`src/rtl/pc_select_ras.sv`:
```
// Next-PC selection for the Y86 pipeline with a circular return-address stack.
// Covers call/return prediction checking, stall hold, flush redirect and sticky RAS status.
module pc_select_ras #(
    parameter int unsigned       ADDR_W    = 64,
    parameter int unsigned       CODE_W    = 4,
    parameter int unsigned       RAS_DEPTH = 8,
    parameter logic [ADDR_W-1:0] RESET_PC  = '0
) (
    input  logic                               sys_clk,
    input  logic                               rst,
    input  logic                               valid,
    input  logic                               stall,
    input  logic                               flush,
    input  logic [ADDR_W-1:0]                  flush_pc,
    input  logic [CODE_W-1:0]                  code,
    input  logic                               cnd,
    input  logic [ADDR_W-1:0]                  val_P,
    input  logic [ADDR_W-1:0]                  val_C,
    input  logic [ADDR_W-1:0]                  val_M,
    output logic [ADDR_W-1:0]                  val_P_reg,
    output logic                               pc_upd,
    output logic                               ret_hit,
    output logic                               ret_miss,
    output logic [$clog2(RAS_DEPTH+1)-1:0]     ras_count,
    output logic                               ras_ovf,
    output logic                               ras_unf
);

    localparam int unsigned PTR_W = $clog2(RAS_DEPTH);
    localparam int unsigned CNT_W = $clog2(RAS_DEPTH + 1);

    localparam logic [CODE_W-1:0] I_JXX  = CODE_W'(7);
    localparam logic [CODE_W-1:0] I_CALL = CODE_W'(8);
    localparam logic [CODE_W-1:0] I_RET  = CODE_W'(9);

    logic [ADDR_W-1:0] ras_mem [RAS_DEPTH];

    logic [ADDR_W-1:0] pc_q, pc_d;
    logic              pc_upd_q, pc_upd_d;
    logic              ret_hit_q, ret_hit_d;
    logic              ret_miss_q, ret_miss_d;
    logic [PTR_W-1:0]  tp_q, tp_d;
    logic [CNT_W-1:0]  cnt_q, cnt_d;
    logic              ovf_q, ovf_d;
    logic              unf_q, unf_d;
    logic              push_en;
    logic [ADDR_W-1:0] ras_top;

    assign ras_top = ras_mem[tp_q];

    always_comb begin
        pc_d       = pc_q;
        pc_upd_d   = 1'b0;
        ret_hit_d  = 1'b0;
        ret_miss_d = 1'b0;
        tp_d       = tp_q;
        cnt_d      = cnt_q;
        ovf_d      = ovf_q;
        unf_d      = unf_q;
        push_en    = 1'b0;

        if (flush) begin
            pc_d     = flush_pc;
            pc_upd_d = 1'b1;
            tp_d     = '0;
            cnt_d    = '0;
            ovf_d    = 1'b0;
            unf_d    = 1'b0;
        end else if (!stall && valid) begin
            pc_upd_d = 1'b1;
            unique case (code)
                I_CALL: begin
                    pc_d    = val_C;
                    push_en = 1'b1;
                    tp_d    = tp_q + PTR_W'(1);
                    // A full stack keeps its count; the push lands on the oldest slot.
                    if (cnt_q < CNT_W'(RAS_DEPTH)) cnt_d = cnt_q + CNT_W'(1);
                    else                           ovf_d = 1'b1;
                end
                I_RET: begin
                    pc_d = val_M;
                    if (cnt_q != '0) begin
                        ret_hit_d  = (ras_top == val_M);
                        ret_miss_d = (ras_top != val_M);
                        tp_d       = tp_q - PTR_W'(1);
                        cnt_d      = cnt_q - CNT_W'(1);
                    end else begin
                        ret_miss_d = 1'b1;
                        unf_d      = 1'b1;
                    end
                end
                I_JXX:   pc_d = cnd ? val_C : val_P;
                default: pc_d = val_P;
            endcase
        end
    end

    // NOTE: sequential state uses non-blocking assignments so every flop samples pre-edge values.
    always_ff @(posedge sys_clk or posedge rst) begin
        if (rst) begin
            pc_q       <= RESET_PC;
            pc_upd_q   <= 1'b0;
            ret_hit_q  <= 1'b0;
            ret_miss_q <= 1'b0;
            tp_q       <= '0;
            cnt_q      <= '0;
            ovf_q      <= 1'b0;
            unf_q      <= 1'b0;
        end else begin
            pc_q       <= pc_d;
            pc_upd_q   <= pc_upd_d;
            ret_hit_q  <= ret_hit_d;
            ret_miss_q <= ret_miss_d;
            tp_q       <= tp_d;
            cnt_q      <= cnt_d;
            ovf_q      <= ovf_d;
            unf_q      <= unf_d;
        end
    end

    // NOTE: the stack array has no reset; entries above ras_count are never read as valid.
    always_ff @(posedge sys_clk) begin
        if (push_en) ras_mem[tp_d] <= val_P;
    end

    assign val_P_reg = pc_q;
    assign pc_upd    = pc_upd_q;
    assign ret_hit   = ret_hit_q;
    assign ret_miss  = ret_miss_q;
    assign ras_count = cnt_q;
    assign ras_ovf   = ovf_q;
    assign ras_unf   = unf_q;

endmodule

```
`config.mk`:
```
export PLATFORM = asap7
export DESIGN_NAME = pc_select_ras
export DESIGN_NICKNAME = d
export VERILOG_FILES = /design/src/rtl/pc_select_ras.sv
export SDC_FILE = /design/constraint.sdc
export NUM_CORES = 1
export LEC_CHECK = 0
export CAP_MARGIN = 40
export CELL_PAD_IN_SITES_DETAIL_PLACEMENT = 1
export CELL_PAD_IN_SITES_GLOBAL_PLACEMENT = 2
export CORE_MARGIN = 1
export CORE_UTILIZATION = 27
export CORNER = BC
export CTS_BUF_LIST = BUFx2_ASAP7_75t_R BUFx4_ASAP7_75t_R BUFx8_ASAP7_75t_R
export CTS_CLUSTER_SIZE = 28
export DETAILED_ROUTE_END_ITERATION = 7
export DONT_BUFFER_PORTS = 1
export GPL_TIMING_DRIVEN = 1
export HOLD_SLACK_MARGIN = 8.0
export PLACE_DENSITY_LB_ADDON = 0.1
export SLEW_MARGIN = 40
export SYNTH_ARGS = -nofsm -noshare
export SYNTH_HDL_FRONTEND = slang
export SYNTH_SLANG_ARGS = --single-unit
export TNS_END_PERCENT = 1
```
`constraint.sdc`:
```
# times in ps, capacitances in fF
create_clock -name sys_clk -period 244 [get_ports sys_clk]
set_input_delay 24.4 -clock sys_clk [delete_from_list [all_inputs] [get_ports sys_clk]]
set_output_delay 24.4 -clock sys_clk [all_outputs]
set_load 1 [all_outputs]
```
==> metrics.json, run 1 <==
{
  "max-clock-path-buffers": 3,
  "htree_levels": 3,
  "post-route-util_pct": 33.98,
  "p_per_area_mw_per_mm2": 16500,
  "initial_core_util_pct": 27.20,
  "io-pin-count": 339,
  "timing.critical_path.fanout_max": 24,
  "unrepaired_setup_endpoints_after_global_routing": "true",
  "die_x_um": 42.19,
  "required_ps": 303,
  "m4_wirelength_um": 1111,
  "synthTopCellsByArea": "DFFHQNx1 34%, AO21x1 11%, NOR2x1 11%",
  "worst_r2r_path_depth": 10,
  "synth_cell_types": 43,
  "sinks_on_clock_net": 588,
  "placementRows": 148,
  "min_tclk_post_route_ps": 313.9,
  "ys.warnings.count": 1,
  "final-hold-violation-count": 0,
  "placeableCoreArea_mm2": 0.001603,
  "worstHoldPathCells": 5,
  "violations": "negative setup slack",
  "hpwlAfterDp_um": 11920,
  "setup_viol": 514,
  "largest_reg_flops": 512,
  "detail_route.wirelength.m2_um": 7428,
  "cts_tree": "built",
  "syn_area_cell_um2": 0.1291,
  "netlist.area_leader.share_pct": 34.23,
  "globalRouteOverflowTotal": 0,
  "drtPass1Iterations": 4,
  "grt_pass1_wl_um": 22990,
  "slew_violations": 0,
  "path_cells": "BUFx6f -> BUFx6f -> AND2x2 -> AOI21x1 -> AO22x1 -> OR3x1 -> AND4x1 -> AND4x1 -> AND4x1 -> AND5x1",
  "design_power_total_mw": 8.986,
  "finalSetupTns_ps": -22779,
  "vdd.ir_drop.worst_mv": 3.990,
  "hp-start": "val_P[9]",
  "num_antenna_cells": 0,
  "cts.root.buffer_cell": "BUFx8",
  "route.final.wire_length_um": 16590,
  "synthCells": 3379,
  "critical_path.n_buffers_inverters": 2,
  "worstSetupPathDepth": 10,
  "slew-limit-headroom_pct": 71.76,
  "nNetsFinal": 4599,
  "vias_per_cell": 7.520,
  "postSynth.topFlopCell": "DFFHQNx1",
  "leakagePower_nw": 374.5,
  "flow.area_growth_from_synthesis_pct": 24.89,
  "vias": 35773,
  "die_area_mm2": 0.001780,
  "timing.final.crit_share_pct": 128.6,
  "grtUsageTotal_pct": 10.88,
  "postLayoutCellArea_um2": 544.7,
  "drv_cap": 0,
  "timing.clock.skew_ps": 4.199,
  "floorplan.die.height_um": 42.19,
  "crit_path_top_delay_cell": "DFFASRHQNx1",
  "setup_ws_ps": -69.91,
  "first_iter_violations": 746,
  "antenna_violating_nets_post_route": 0,
  "dpl_cell_area_um2": 463.9,
  "path_class": "flip-flop to flip-flop",
  "synth.yosys.seq_area_share_pct": 40.84,
  "drcViolationCount": 0,
  "clk-insertion-delay-late_ps": 74,
  "maximum_clock_frequency_mhz": 3186,
  "number_of_flip_flops_and_latches_in_the_synthesized_netlist": 588,
  "grt_pass1_vias": 33261,
  "arrival_ps": 373,
  "post-synth-top-area-cell": "DFFHQNx1",
  "m3RoutedLength_um": 7597,
  "drive_above_1_share_pct": 41.79,
  "critical-path-top-cell-by-count": "AND4x1",
  "grt_start_max_net_pins": 72,
  "gpl.final_weighted_congestion": 0.5762,
  "cp_top_family": "simple AND/OR/NAND/NOR gates",
  "critPathLaunch": "tp_q[0]",
  "critPathLaunchType": "flip-flop",
  "routed_wire_length_per_instance_um": 3.488,
  "synthesis.area_um2": 436.1,
  "outcome": "finished with violations",
  "fraction_of_registers_with_async_set_or_reset_after_synthesis_pct": 12.93,
  "io_buffers": 0,
  "post-place-ws_ps": -65.92,
  "clkTransAtPathRegs_ps": 12,
  "tritoncts.num_buffers": 78,
  "worst_pin_slew_ps": 90.37,
  "cpPeakStageDelay_ps": 49,
  "regToRegStartpoint": "tp_q[0]",
  "min_path_type": "input port to flip-flop",
  "setup.worst_path.end_class": "flip-flop"
}
[metrics by stage]
| step | std cells | hold WS [ps] |
|---|---|---|
| floorplan | 3454 | 37.92 |
| global placement | 3838 | 26.00 |
| detailed placement | 3838 | 26.49 |
| CTS | 4751 | 8.004 |
| global route | 4757 | 12.10 |
| finish | 4757 | 17.35 |
[layer usage]
metal | share of wire, % | global-route usage [%] | up-vias
M1 | - | - | 13273
M2 | 45 | 27.15 | 20499
M3 | 46 | 21.26 | 1679
M4 | 6.7 | 2.548 | 322
M5 | 2.7 | 2.082 | 0
M6 | 0 | 0 | 0
M7 | 0 | 0 | -
[worst min-delay path: stages]
cell    delay, ps
BUFx2          10
BUFx2          12
BUFx2          16
BUFx2          21
AO21x1         18
[final cells by class]
type | count | area [um^2]
Inverter | 220 | 9.973
Tie cell | 76 | 3.324
Tap cell | 371 | 10.82
Sequential cell | 588 | 178.1
Clock inverter | 9 | 0.5686
Timing Repair Buffer | 1111 | 97.41
Clock buffer | 125 | 19.14
Fill cell | 9110 | 1059
Multi-Input combinational cell | 2257 | 225.4
[Yosys cell counts, types with 18 or more instances]
library cell,number
NOR2x1,524
BUFx3,63
OR3x1,29
OA21x2,146
OR4x1,21
DFFASRHQNx1,76
AO21x1,548
AOI21x1,94
OAI21x1,58
AO33x2,39
OR2x2,113
AO222x2,64
OA211x2,113
NAND2x1,318
AND2x2,39
DFFHQNx1,512
BUFx2,244
XNOR2x2,18
INVx1,217
[cell usage in the layout, fill, tap and decap left out, types with 28 or more instances in the layout]
cell,count
AND2x2,39
AO21x1,547
AO222x2,64
AO33x2,39
AOI21x1,94
BUFx2,801
BUFx3,173
BUFx6f,143
BUFx8,98
DFFASRHQNx1,76
DFFHQNx1,512
INVx1,215
NAND2x1,313
NOR2x1,519
OA211x2,113
OA21x2,146
OAI21x1,58
OR2x2,113
OR3x1,28
TIEHIx1,76
[logic make-up (layout without fill, tap and decap cells)]
| logic type | count (synthesis) | in the layout | share of synthesized area, % |
|---|---|---|---|
| adders and majority gates | 1 | 1 | 0.04680 |
| other | 1 | 76 | 0.01003 |
| and+or+nand+nor | 1099 | 1101 | 22.49 |
| buffers and inverters | 535 | 1465 | 7.806 |
| DFF | 588 | 588 | 40.84 |
| AOI/OAI and AO/OA | 1126 | 1126 | 27.75 |
| xor gates and xnor gates | 29 | 29 | 1.066 |
[power breakdown]
part	switching, mW	total (mW)	internal [mW]
clock	1.42	3.38	1.96
combinational	0.719	1.60	0.876
sequential	0.167	4.01	3.84
[timing repair]
action                     4_1_cts  5_1_grt
pin swaps                        4        3
hold endpoints to repair       664        3
cloned                           2        0
hold buffers                   773        3
setup endpoints to repair      514      514
resized for setup               23       35
setup buffers                    4        1
[final timing paths]
| path | endpoint | slack [ps] |
|---|---|---|
| setup / recovery | ret_hit | -70 |
| hold / removal | ras_mem[6][9] | 17 |
| setup reg to reg | ret_hit | -70 |
| hold reg to reg | ras_mem[3][35] | 45 |
| max in group asynchronous | val_P_reg[53] | 163 |
| min in group asynchronous | ret_miss | 22 |
Note: power is estimated with default switching activity, not from simulation.
==> run 2, diff against run 1 <==
- clock period: 244 -> 300 ps (I/O delays scaled with it)
==> metrics.json, run 2 (same netlist as run 1, synthesis figures left out) <==
{
  "timing.final.crit_share": {"value": 106.6, "unit": "%", "change": "-22 points"},
  "first_iter_violations": {"value": 776, "change": "+4.0%"},
  "drv_cap": {"value": 0, "change": "unchanged"},
  "min_path_type": "input port to asynchronous set/reset pin",
  "flow.area_growth_from_synthesis_pct": 21.75,
  "detail_route.wirelength.m2": {"value": 7420, "unit": "um", "change": "-0.11%"},
  "clkTransAtPathRegs": {"value": 12, "unit": "ps", "change": "about the same"},
  "drive_above_1_share": {"value": 39.86, "unit": "%", "change": "-1.9 points"},
  "vias_per_cell": {"value": 7.672, "change": "+2.0%"},
  "num_antenna_cells": {"value": 0, "change": "unchanged"},
  "setup_ws": {"value": -19.68, "unit": "ps", "change": "+50.23 ps"},
  "io-pin-count": {"value": 339, "change": "unchanged"},
  "grt_pass1_vias": {"value": 32364, "change": "-2.7%"},
  "min_tclk_post_route": {"value": 319.7, "unit": "ps", "change": "+5.775 ps"},
  "cpPeakStageDelay": {"value": 46, "unit": "ps", "change": "-3 ps"},
  "setup.worst_path.end_class": "flip-flop",
  "max-clock-path-buffers": {"value": 3, "change": "unchanged"},
  "post-place-ws": {"value": -12.23, "unit": "ps", "change": "+53.69 ps"},
  "nNetsFinal": {"value": 4448, "change": "-3.3%"},
  "floorplan.die.height": {"value": 42.19, "unit": "um", "change": "unchanged"},
  "drtPass1Iterations": {"value": 4, "change": "unchanged"},
  "timing.critical_path.fanout_max": {"value": 12, "change": "-50%"},
  "route.final.wire_length": {"value": 16700, "unit": "um", "change": "+0.62%"},
  "mostFrequentLayoutCell": "BUFx2",
  "critical_path.n_buffers_inverters": {"value": 4, "change": "+2"},
  "worst_pin_slew": {"value": 167.6, "unit": "ps", "change": "+77.23 ps"},
  "grt_pass1_wl": {"value": 22950, "unit": "um", "change": "-0.16%"},
  "arrival": {"value": 390, "unit": "ps", "change": "+18 ps"},
  "n_fill_cell": {"value": 9036, "change": "-0.81%"},
  "critical-path-top-cell-by-count": "BUFx12f",
  "slew_violations": {"value": 0, "change": "unchanged"},
  "fin_worst_hold_slack": {"value": 15.14, "unit": "ps", "change": "-2.216 ps"},
  "vias": {"value": 35353, "change": "-1.2%"},
  "critPathLaunchType": "flip-flop",
  "io_buffers": {"value": 0, "change": "unchanged"},
  "slew-limit-headroom": {"value": 47.63, "unit": "%", "change": "-24 points"},
  "timing.clock.skew": {"value": 6.736, "unit": "ps", "change": "+2.537 ps"},
  "antenna_violating_nets_post_route": {"value": 0, "change": "unchanged"},
  "die_area": {"value": 0.001780, "unit": "mm^2", "change": "unchanged"},
  "initial_core_util": {"value": 27.20, "unit": "%", "change": "unchanged"},
  "m4_wirelength": {"value": 1325, "unit": "um", "change": "+19%"},
  "cts_tree": "built",
  "grtUsageTotal": {"value": 10.91, "unit": "%", "change": "+0.036 points"},
  "m3RoutedLength": {"value": 7412, "unit": "um", "change": "-2.4%"},
  "final-hold-violation-count": {"value": 0, "change": "unchanged"},
  "path_class": "flip-flop to flip-flop",
  "required": {"value": 371, "unit": "ps", "change": "+68 ps"},
  "sinks_on_clock_net": {"value": 588, "change": "unchanged"},
  "gpl.final_weighted_congestion": {"value": 0.5692, "change": "-1.2%"},
  "placementRows": {"value": 148, "change": "unchanged"},
  "routed_wire_length_per_instance": {"value": 3.623, "unit": "um", "change": "+3.9%"},
  "setup_viol": {"value": 7, "change": "-99%"},
  "drcViolationCount": {"value": 0, "change": "unchanged"},
  "worst_r2r_path_depth": {"value": 11, "change": "+1"},
  "maximum_clock_frequency": {"value": 3128, "unit": "MHz", "change": "-1.8%"},
  "outcome": "finished with violations",
  "htree_levels": {"value": 3, "change": "unchanged"},
  "cts.root.buffer_cell": "BUFx8",
  "cp_top_family": "compound AO/OA/AOI/OAI gates",
  "p_per_area": {"value": 13660, "unit": "mW/mm^2", "change": "-17%"},
  "reg2reg_setup_slack": {"value": -20, "unit": "ps", "change": "+50 ps"},
  "path_cells": "BUFx3 -> BUFx12f -> BUFx12f -> BUFx12f -> AND2x2 -> AOI21x1 -> AOI211x1 -> AO32x1 -> OR4x1 -> OR4x1 -> OA31x2",
  "hpwlAfterDp": {"value": 11630, "unit": "um", "change": "-2.5%"},
  "die_x": {"value": 42.19, "unit": "um", "change": "unchanged"},
  "dpl_cell_area": {"value": 453.7, "unit": "um^2", "change": "-2.2%"},
  "tritoncts.num_buffers": {"value": 78, "change": "unchanged"},
  "crit_path_top_delay_cell": "DFFASRHQNx1",
  "unrepaired_setup_endpoints_after_global_routing": "true",
  "vdd.ir_drop.worst": {"value": 3.364, "unit": "mV", "change": "-16%"},
  "leakagePower": {"value": 362.0, "unit": "nW", "change": "-3.3%"},
  "design_power_total": {"value": 7.251, "unit": "mW", "change": "-19%"},
  "globalRouteOverflowTotal": {"value": 0, "change": "unchanged"},
  "grt_start_max_net_pins": {"value": 73, "change": "+1.4%"},
  "placeableCoreArea": {"value": 0.001603, "unit": "mm^2", "change": "unchanged"},
  "largest_reg_flops": {"value": 512, "change": "unchanged"},
  "violations": "negative setup slack",
  "mostFrequentLayoutCells": "731 x BUFx2, 546 x AO21x1, 513 x NOR2x1",
  "post-route-util": {"value": 33.12, "unit": "%", "change": "-0.85 points"},
  "clk-insertion-delay-late": {"value": 77, "unit": "ps", "change": "+3 ps"},
  "postLayoutCellArea": {"value": 531.0, "unit": "um^2", "change": "-2.5%"},
  "worstSetupPathDepth": {"value": 11, "change": "+1"}
}
## run 2: report_power, final
group          switching, mW  leakage (nW)  internal, mW
Combinational          0.576           272         0.685
Sequential             0.136          73.8          3.12
Clock                   1.18          16.1          1.55
## run 2: routing by layer
layer  global-route usage, %  vias up  part of all wire [%]
M3                     20.52     1787                    44
M7                         0        -                     0
M1                         -    12970                     -
M4                     3.324      308                   7.9
M2                     27.22    20288                    44
M5                     2.390        0                   3.2
M6                         0        0                     0
## run 2: path summary, 6_finish.rpt
| path | start | endpoint |
|---|---|---|
| hold reg to reg | ras_mem[3][60] | ras_mem[3][60] |
| setup / recovery | tp_q[0] | ret_miss |
| min in group sys_clk | val_M[7] | ret_hit |
| hold / removal | rst | val_P_reg[28] |
| setup reg to reg | tp_q[0] | ret_miss |
| max in group asynchronous | rst | val_P_reg[23] |
## run 2: per-stage QoR
stage	instances	setup TNS, ps
final	4608	-60.64
after global routing	4608	-233.7
after CTS	4598	-41.78
after detailed placement	3744	-779.2
after global placement	3744	-229.4
after floorplan	3454	0
## run 2: repair_timing
item                                    CTS  global route
gates resized for setup                  37            25
endpoints found under the setup margin  130           282
hold buffers                            698             4
hold endpoints to repair                662             3
cloned                                    5             0
pin swaps                                 9             7
setup buffers                            15             4
## run 2: tightest hold or removal path: stages
cell,delay (ps)
BUFx2,10
BUFx2,12
BUFx2,13
INVx2,4
BUFx2,17
BUFx6f,22
## run 2: layout make-up
| cell class | count | area, um^2 | area share (%) |
|---|---|---|---|
| multi-input cells | 2255 | 225.2 | 42.41 |
| flip-flops and latches | 588 | 178.1 | 33.54 |
| repair buffers | 961 | 84.18 | 15.85 |
| clock buffers | 125 | 18.74 | 3.528 |
| well taps | 371 | 10.82 | 2.037 |
| inverters | 220 | 9.798 | 1.845 |
| tie cells | 76 | 3.324 | 0.6260 |
| clock inverters | 11 | 0.7144 | 0.1345 |
| repair inverters | 1 | 0.1166 | 0.02197 |
==> run 3, diff against run 2 <==
- BUFFER_PORTS_ARGS: not set -> -buffer_cell BUFx2_ASAP7_75t_R
- CELL_PAD_IN_SITES_DETAIL_PLACEMENT: 1 -> 0
- CELL_PAD_IN_SITES_GLOBAL_PLACEMENT: 2 -> 1
- DONT_BUFFER_PORTS: 1 -> not set
==> metrics.json, run 3 (same netlist as run 1, synthesis figures left out) <==
{
  "drtPass1Iterations": {"value": 4, "change": "unchanged"},
  "clkTransAtPathRegs": {"value": 12, "unit": "ps", "change": "about the same"},
  "post_layout_nonfiller_instances": {"value": 4767, "change": "+3.5%"},
  "mostFrequentLayoutCells": "874 x BUFx2, 544 x AO21x1, 513 x NOR2x1",
  "first_iter_violations": {"value": 714, "change": "-8.0%"},
  "gpl.final_weighted_congestion": {"value": 0.5833, "change": "+2.5%"},
  "path_cells": "BUFx3 -> BUFx3 -> BUFx4f -> BUFx6f -> NAND2x1 -> AO33x2 -> OR3x1 -> BUFx3 -> AO211x2 -> OR5x1 -> OR4x1 -> OA31x2",
  "arrival": {"value": 383, "unit": "ps", "change": "-8 ps"},
  "floorplan.die.height": {"value": 42.19, "unit": "um", "change": "unchanged"},
  "slew_violations": {"value": 0, "change": "unchanged"},
  "setup_viol": {"value": 78, "change": "+71"},
  "highest_layer": "M5",
  "antenna_violating_nets_post_route": {"value": 0, "change": "unchanged"},
  "setup.worst_path.end_class": "flip-flop",
  "critPathLaunch": "tp_q[0]",
  "flow.area_growth_from_synthesis_pct": 24.38,
  "critical-path-top-cell-by-count": "BUFx3",
  "slew-limit-headroom": {"value": 55.92, "unit": "%", "change": "+8.3 points"},
  "initial_core_util": {"value": 27.20, "unit": "%", "change": "unchanged"},
  "timing.final.crit_share": {"value": 104.6, "unit": "%", "change": "-2.0 points"},
  "fin_worst_hold_slack": {"value": 19.00, "unit": "ps", "change": "+3.863 ps"},
  "htree_levels": {"value": 3, "change": "unchanged"},
  "reg2reg_setup_slack": {"value": -14, "unit": "ps", "change": "+6 ps"},
  "timing.clock.skew": {"value": 4.945, "unit": "ps", "change": "-1.791 ps"},
  "worstHoldPathCells": 5,
  "final-hold-violation-count": {"value": 0, "change": "unchanged"},
  "detail_route.wirelength.m2": {"value": 7286, "unit": "um", "change": "-1.8%"},
  "critPathLaunchType": "flip-flop",
  "route.final.wire_length": {"value": 15510, "unit": "um", "change": "-7.1%"},
  "max-clock-path-buffers": {"value": 3, "change": "unchanged"},
  "hp-start": "val_P[42]",
  "placementRows": {"value": 148, "change": "unchanged"},
  "tritoncts.num_buffers": {"value": 80, "change": "+2.6%"},
  "vdd.ir_drop.worst": {"value": 3.362, "unit": "mV", "change": "about the same"},
  "sequential_cell_area": {"value": 178.1, "unit": "um^2", "change": "unchanged"},
  "n_fill_cell": {"value": 8088, "change": "-10%"},
  "clk-insertion-delay-late": {"value": 75, "unit": "ps", "change": "-2 ps"},
  "routed_wire_length_per_instance": {"value": 3.253, "unit": "um", "change": "-10%"},
  "maximum_clock_frequency": {"value": 3188, "unit": "MHz", "change": "+1.9%"},
  "finalSetupTns": {"value": -385.6, "unit": "ps", "change": "-325.0 ps"},
  "vias": {"value": 34704, "change": "-1.8%"},
  "nNetsFinal": {"value": 4598, "change": "+3.4%"},
  "die_area": {"value": 0.001780, "unit": "mm^2", "change": "unchanged"},
  "largest_reg_flops": {"value": 512, "change": "unchanged"},
  "outcome": "finished with violations",
  "setup_ws": {"value": -13.72, "unit": "ps", "change": "+5.959 ps"},
  "crit_path_top_delay_cell": "DFFASRHQNx1",
  "grt_start_max_net_pins": {"value": 72, "change": "-1.4%"},
  "min_tclk_post_route": {"value": 313.7, "unit": "ps", "change": "-5.959 ps"},
  "dpl_cell_area": {"value": 478.4, "unit": "um^2", "change": "+5.4%"},
  "min_path_type": "input port to flip-flop",
  "unrepaired_setup_endpoints_after_global_routing": "true",
  "vias_per_cell": {"value": 7.280, "change": "-5.1%"},
  "grt_pass1_vias": {"value": 30539, "change": "-5.6%"},
  "grt_pass1_wl": {"value": 21240, "unit": "um", "change": "-7.5%"},
  "globalRouteOverflowTotal": {"value": 0, "change": "unchanged"},
  "violations": "negative setup slack",
  "post-place-ws": {"value": -7.531, "unit": "ps", "change": "+4.694 ps"},
  "sinks_on_clock_net": {"value": 588, "change": "unchanged"},
  "leakagePower": {"value": 367.8, "unit": "nW", "change": "+1.6%"},
  "io-pin-count": {"value": 339, "change": "unchanged"},
  "regToRegStartpoint": "tp_q[0]",
  "m3RoutedLength": {"value": 6827, "unit": "um", "change": "-7.9%"},
  "required": {"value": 369, "unit": "ps", "change": "-2 ps"},
  "timing.critical_path.fanout_max": {"value": 11, "change": "-1"},
  "grtUsageTotal": {"value": 10.10, "unit": "%", "change": "-0.81 points"},
  "worst_r2r_path_depth": {"value": 12, "change": "+1"},
  "postLayoutCellArea": {"value": 542.5, "unit": "um^2", "change": "+2.2%"},
  "cts_tree": "built",
  "post-place-cells": {"value": 4081, "change": "+9.0%"},
  "path_class": "flip-flop to flip-flop",
  "die_x": {"value": 42.19, "unit": "um", "change": "unchanged"},
  "worstHoldEndpoint": "ras_mem[4][42]",
  "multi_input_gate_area_in_the_final_layout": {"value": 225.7, "unit": "um^2", "change": "+0.21%"},
  "placeableCoreArea": {"value": 0.001603, "unit": "mm^2", "change": "unchanged"},
  "worst_r2r_endpoint": "ret_miss",
  "mostFrequentLayoutCell": "BUFx2",
  "drv_cap": {"value": 0, "change": "unchanged"},
  "hpwlAfterDp": {"value": 11180, "unit": "um", "change": "-3.8%"},
  "drcViolationCount": {"value": 0, "change": "unchanged"},
  "num_antenna_cells": {"value": 0, "change": "unchanged"},
  "io_buffers": {"value": 338, "change": "+338"},
  "drive_above_1_share": {"value": 42.08, "unit": "%", "change": "+2.2 points"},
  "cpPeakStageDelay": {"value": 50, "unit": "ps", "change": "+5 ps"},
  "p_per_area": {"value": 13870, "unit": "mW/mm^2", "change": "+1.6%"},
  "m4_wirelength": {"value": 926, "unit": "um", "change": "-30%"},
  "worst_pin_slew": {"value": 141.1, "unit": "ps", "change": "-26.55 ps"},
  "cts.root.buffer_cell": "BUFx8"
}
==> run 3: cell count changes in the layout (fill, tap and decap cells not counted), moves of 3 or more <==
| cell | change |
|---|---|
| AND2x2 | -3 |
| BUFx10 | -3 |
| INVx2 | +3 |
| AND2x4 | +3 |
| BUFx6f | +7 |
| BUFx4 | -4 |
| NAND2x2 | +3 |
| BUFx2 | +143 |
| INVx1 | +3 |
| BUFx8 | +14 |
| BUFx12f | -11 |
| BUFx3 | +3 |
| NAND2x1 | -3 |
==> run 3: worst max path at each step <==
stage / cells past startpoint / end / slack, ps
3_3_place_gp: 10 / ret_hit / -7
5_1_grt: 12 / ret_miss / -19
4_1_cts: 10 / ret_hit / -3
6_report: 12 / ret_miss / -14
2_1_floorplan: 10 / ret_hit / 19
3_5_place_dp: 11 / ret_hit / -8
==> run 3: report_power, final <==
part | internal (mW) | switching, mW | leakage (nW)
Clock | 1.72 | 1.21 | 18.0
Combinational | 0.738 | 0.596 | 276
Sequential | 3.12 | 0.136 | 73.8
==> run 3: layout make-up <==
cell class,instances,area share (%)
repair buffers,1108,17.17
multi-input cells,2256,41.60
tie cells,76,0.6128
inverters,220,1.798
flip-flops and latches,588,32.83
repair inverters,1,0.01881
well taps,371,1.994
clock buffers,127,3.738
clock inverters,20,0.2365
==> run 3: worst max-delay path, delay by kind of cell, from the launching register on <==
family	cells	cell delay [ps]
AO/OA/AOI/OAI	3	69
flip-flops	1	50
AND/OR/NAND/NOR	4	92
buffers and inverters	5	87
==> run 3: through the flow <==
stage	util [%]	power (mW)
6_report	33.84	7.526
5_1_grt	33.84	7.752
4_1_cts	33.62	7.563
3_5_place_dp	29.84	4.481
3_3_place_gp	29.84	4.483
2_1_floorplan	-	4.154
==> run 3: metal layers <==
metal,track usage [%],up-vias
M5,2.188,0
M3,18.71,1460
M1,-,13281
M7,0,-
M2,26.02,19653
M6,0,0
M4,2.592,310
==> run 3: timing repair <==
| action | in CTS | in global routing |
|---|---|---|
| endpoints found under the setup margin | 64 | 334 |
| cloned | 2 | 3 |
| endpoints found under the hold margin | 661 | 0 |
| gates resized for setup | 22 | 44 |
| hold buffers | 517 | 0 |
| pin swaps | 8 | 23 |
| setup buffers | 1 | 16 |
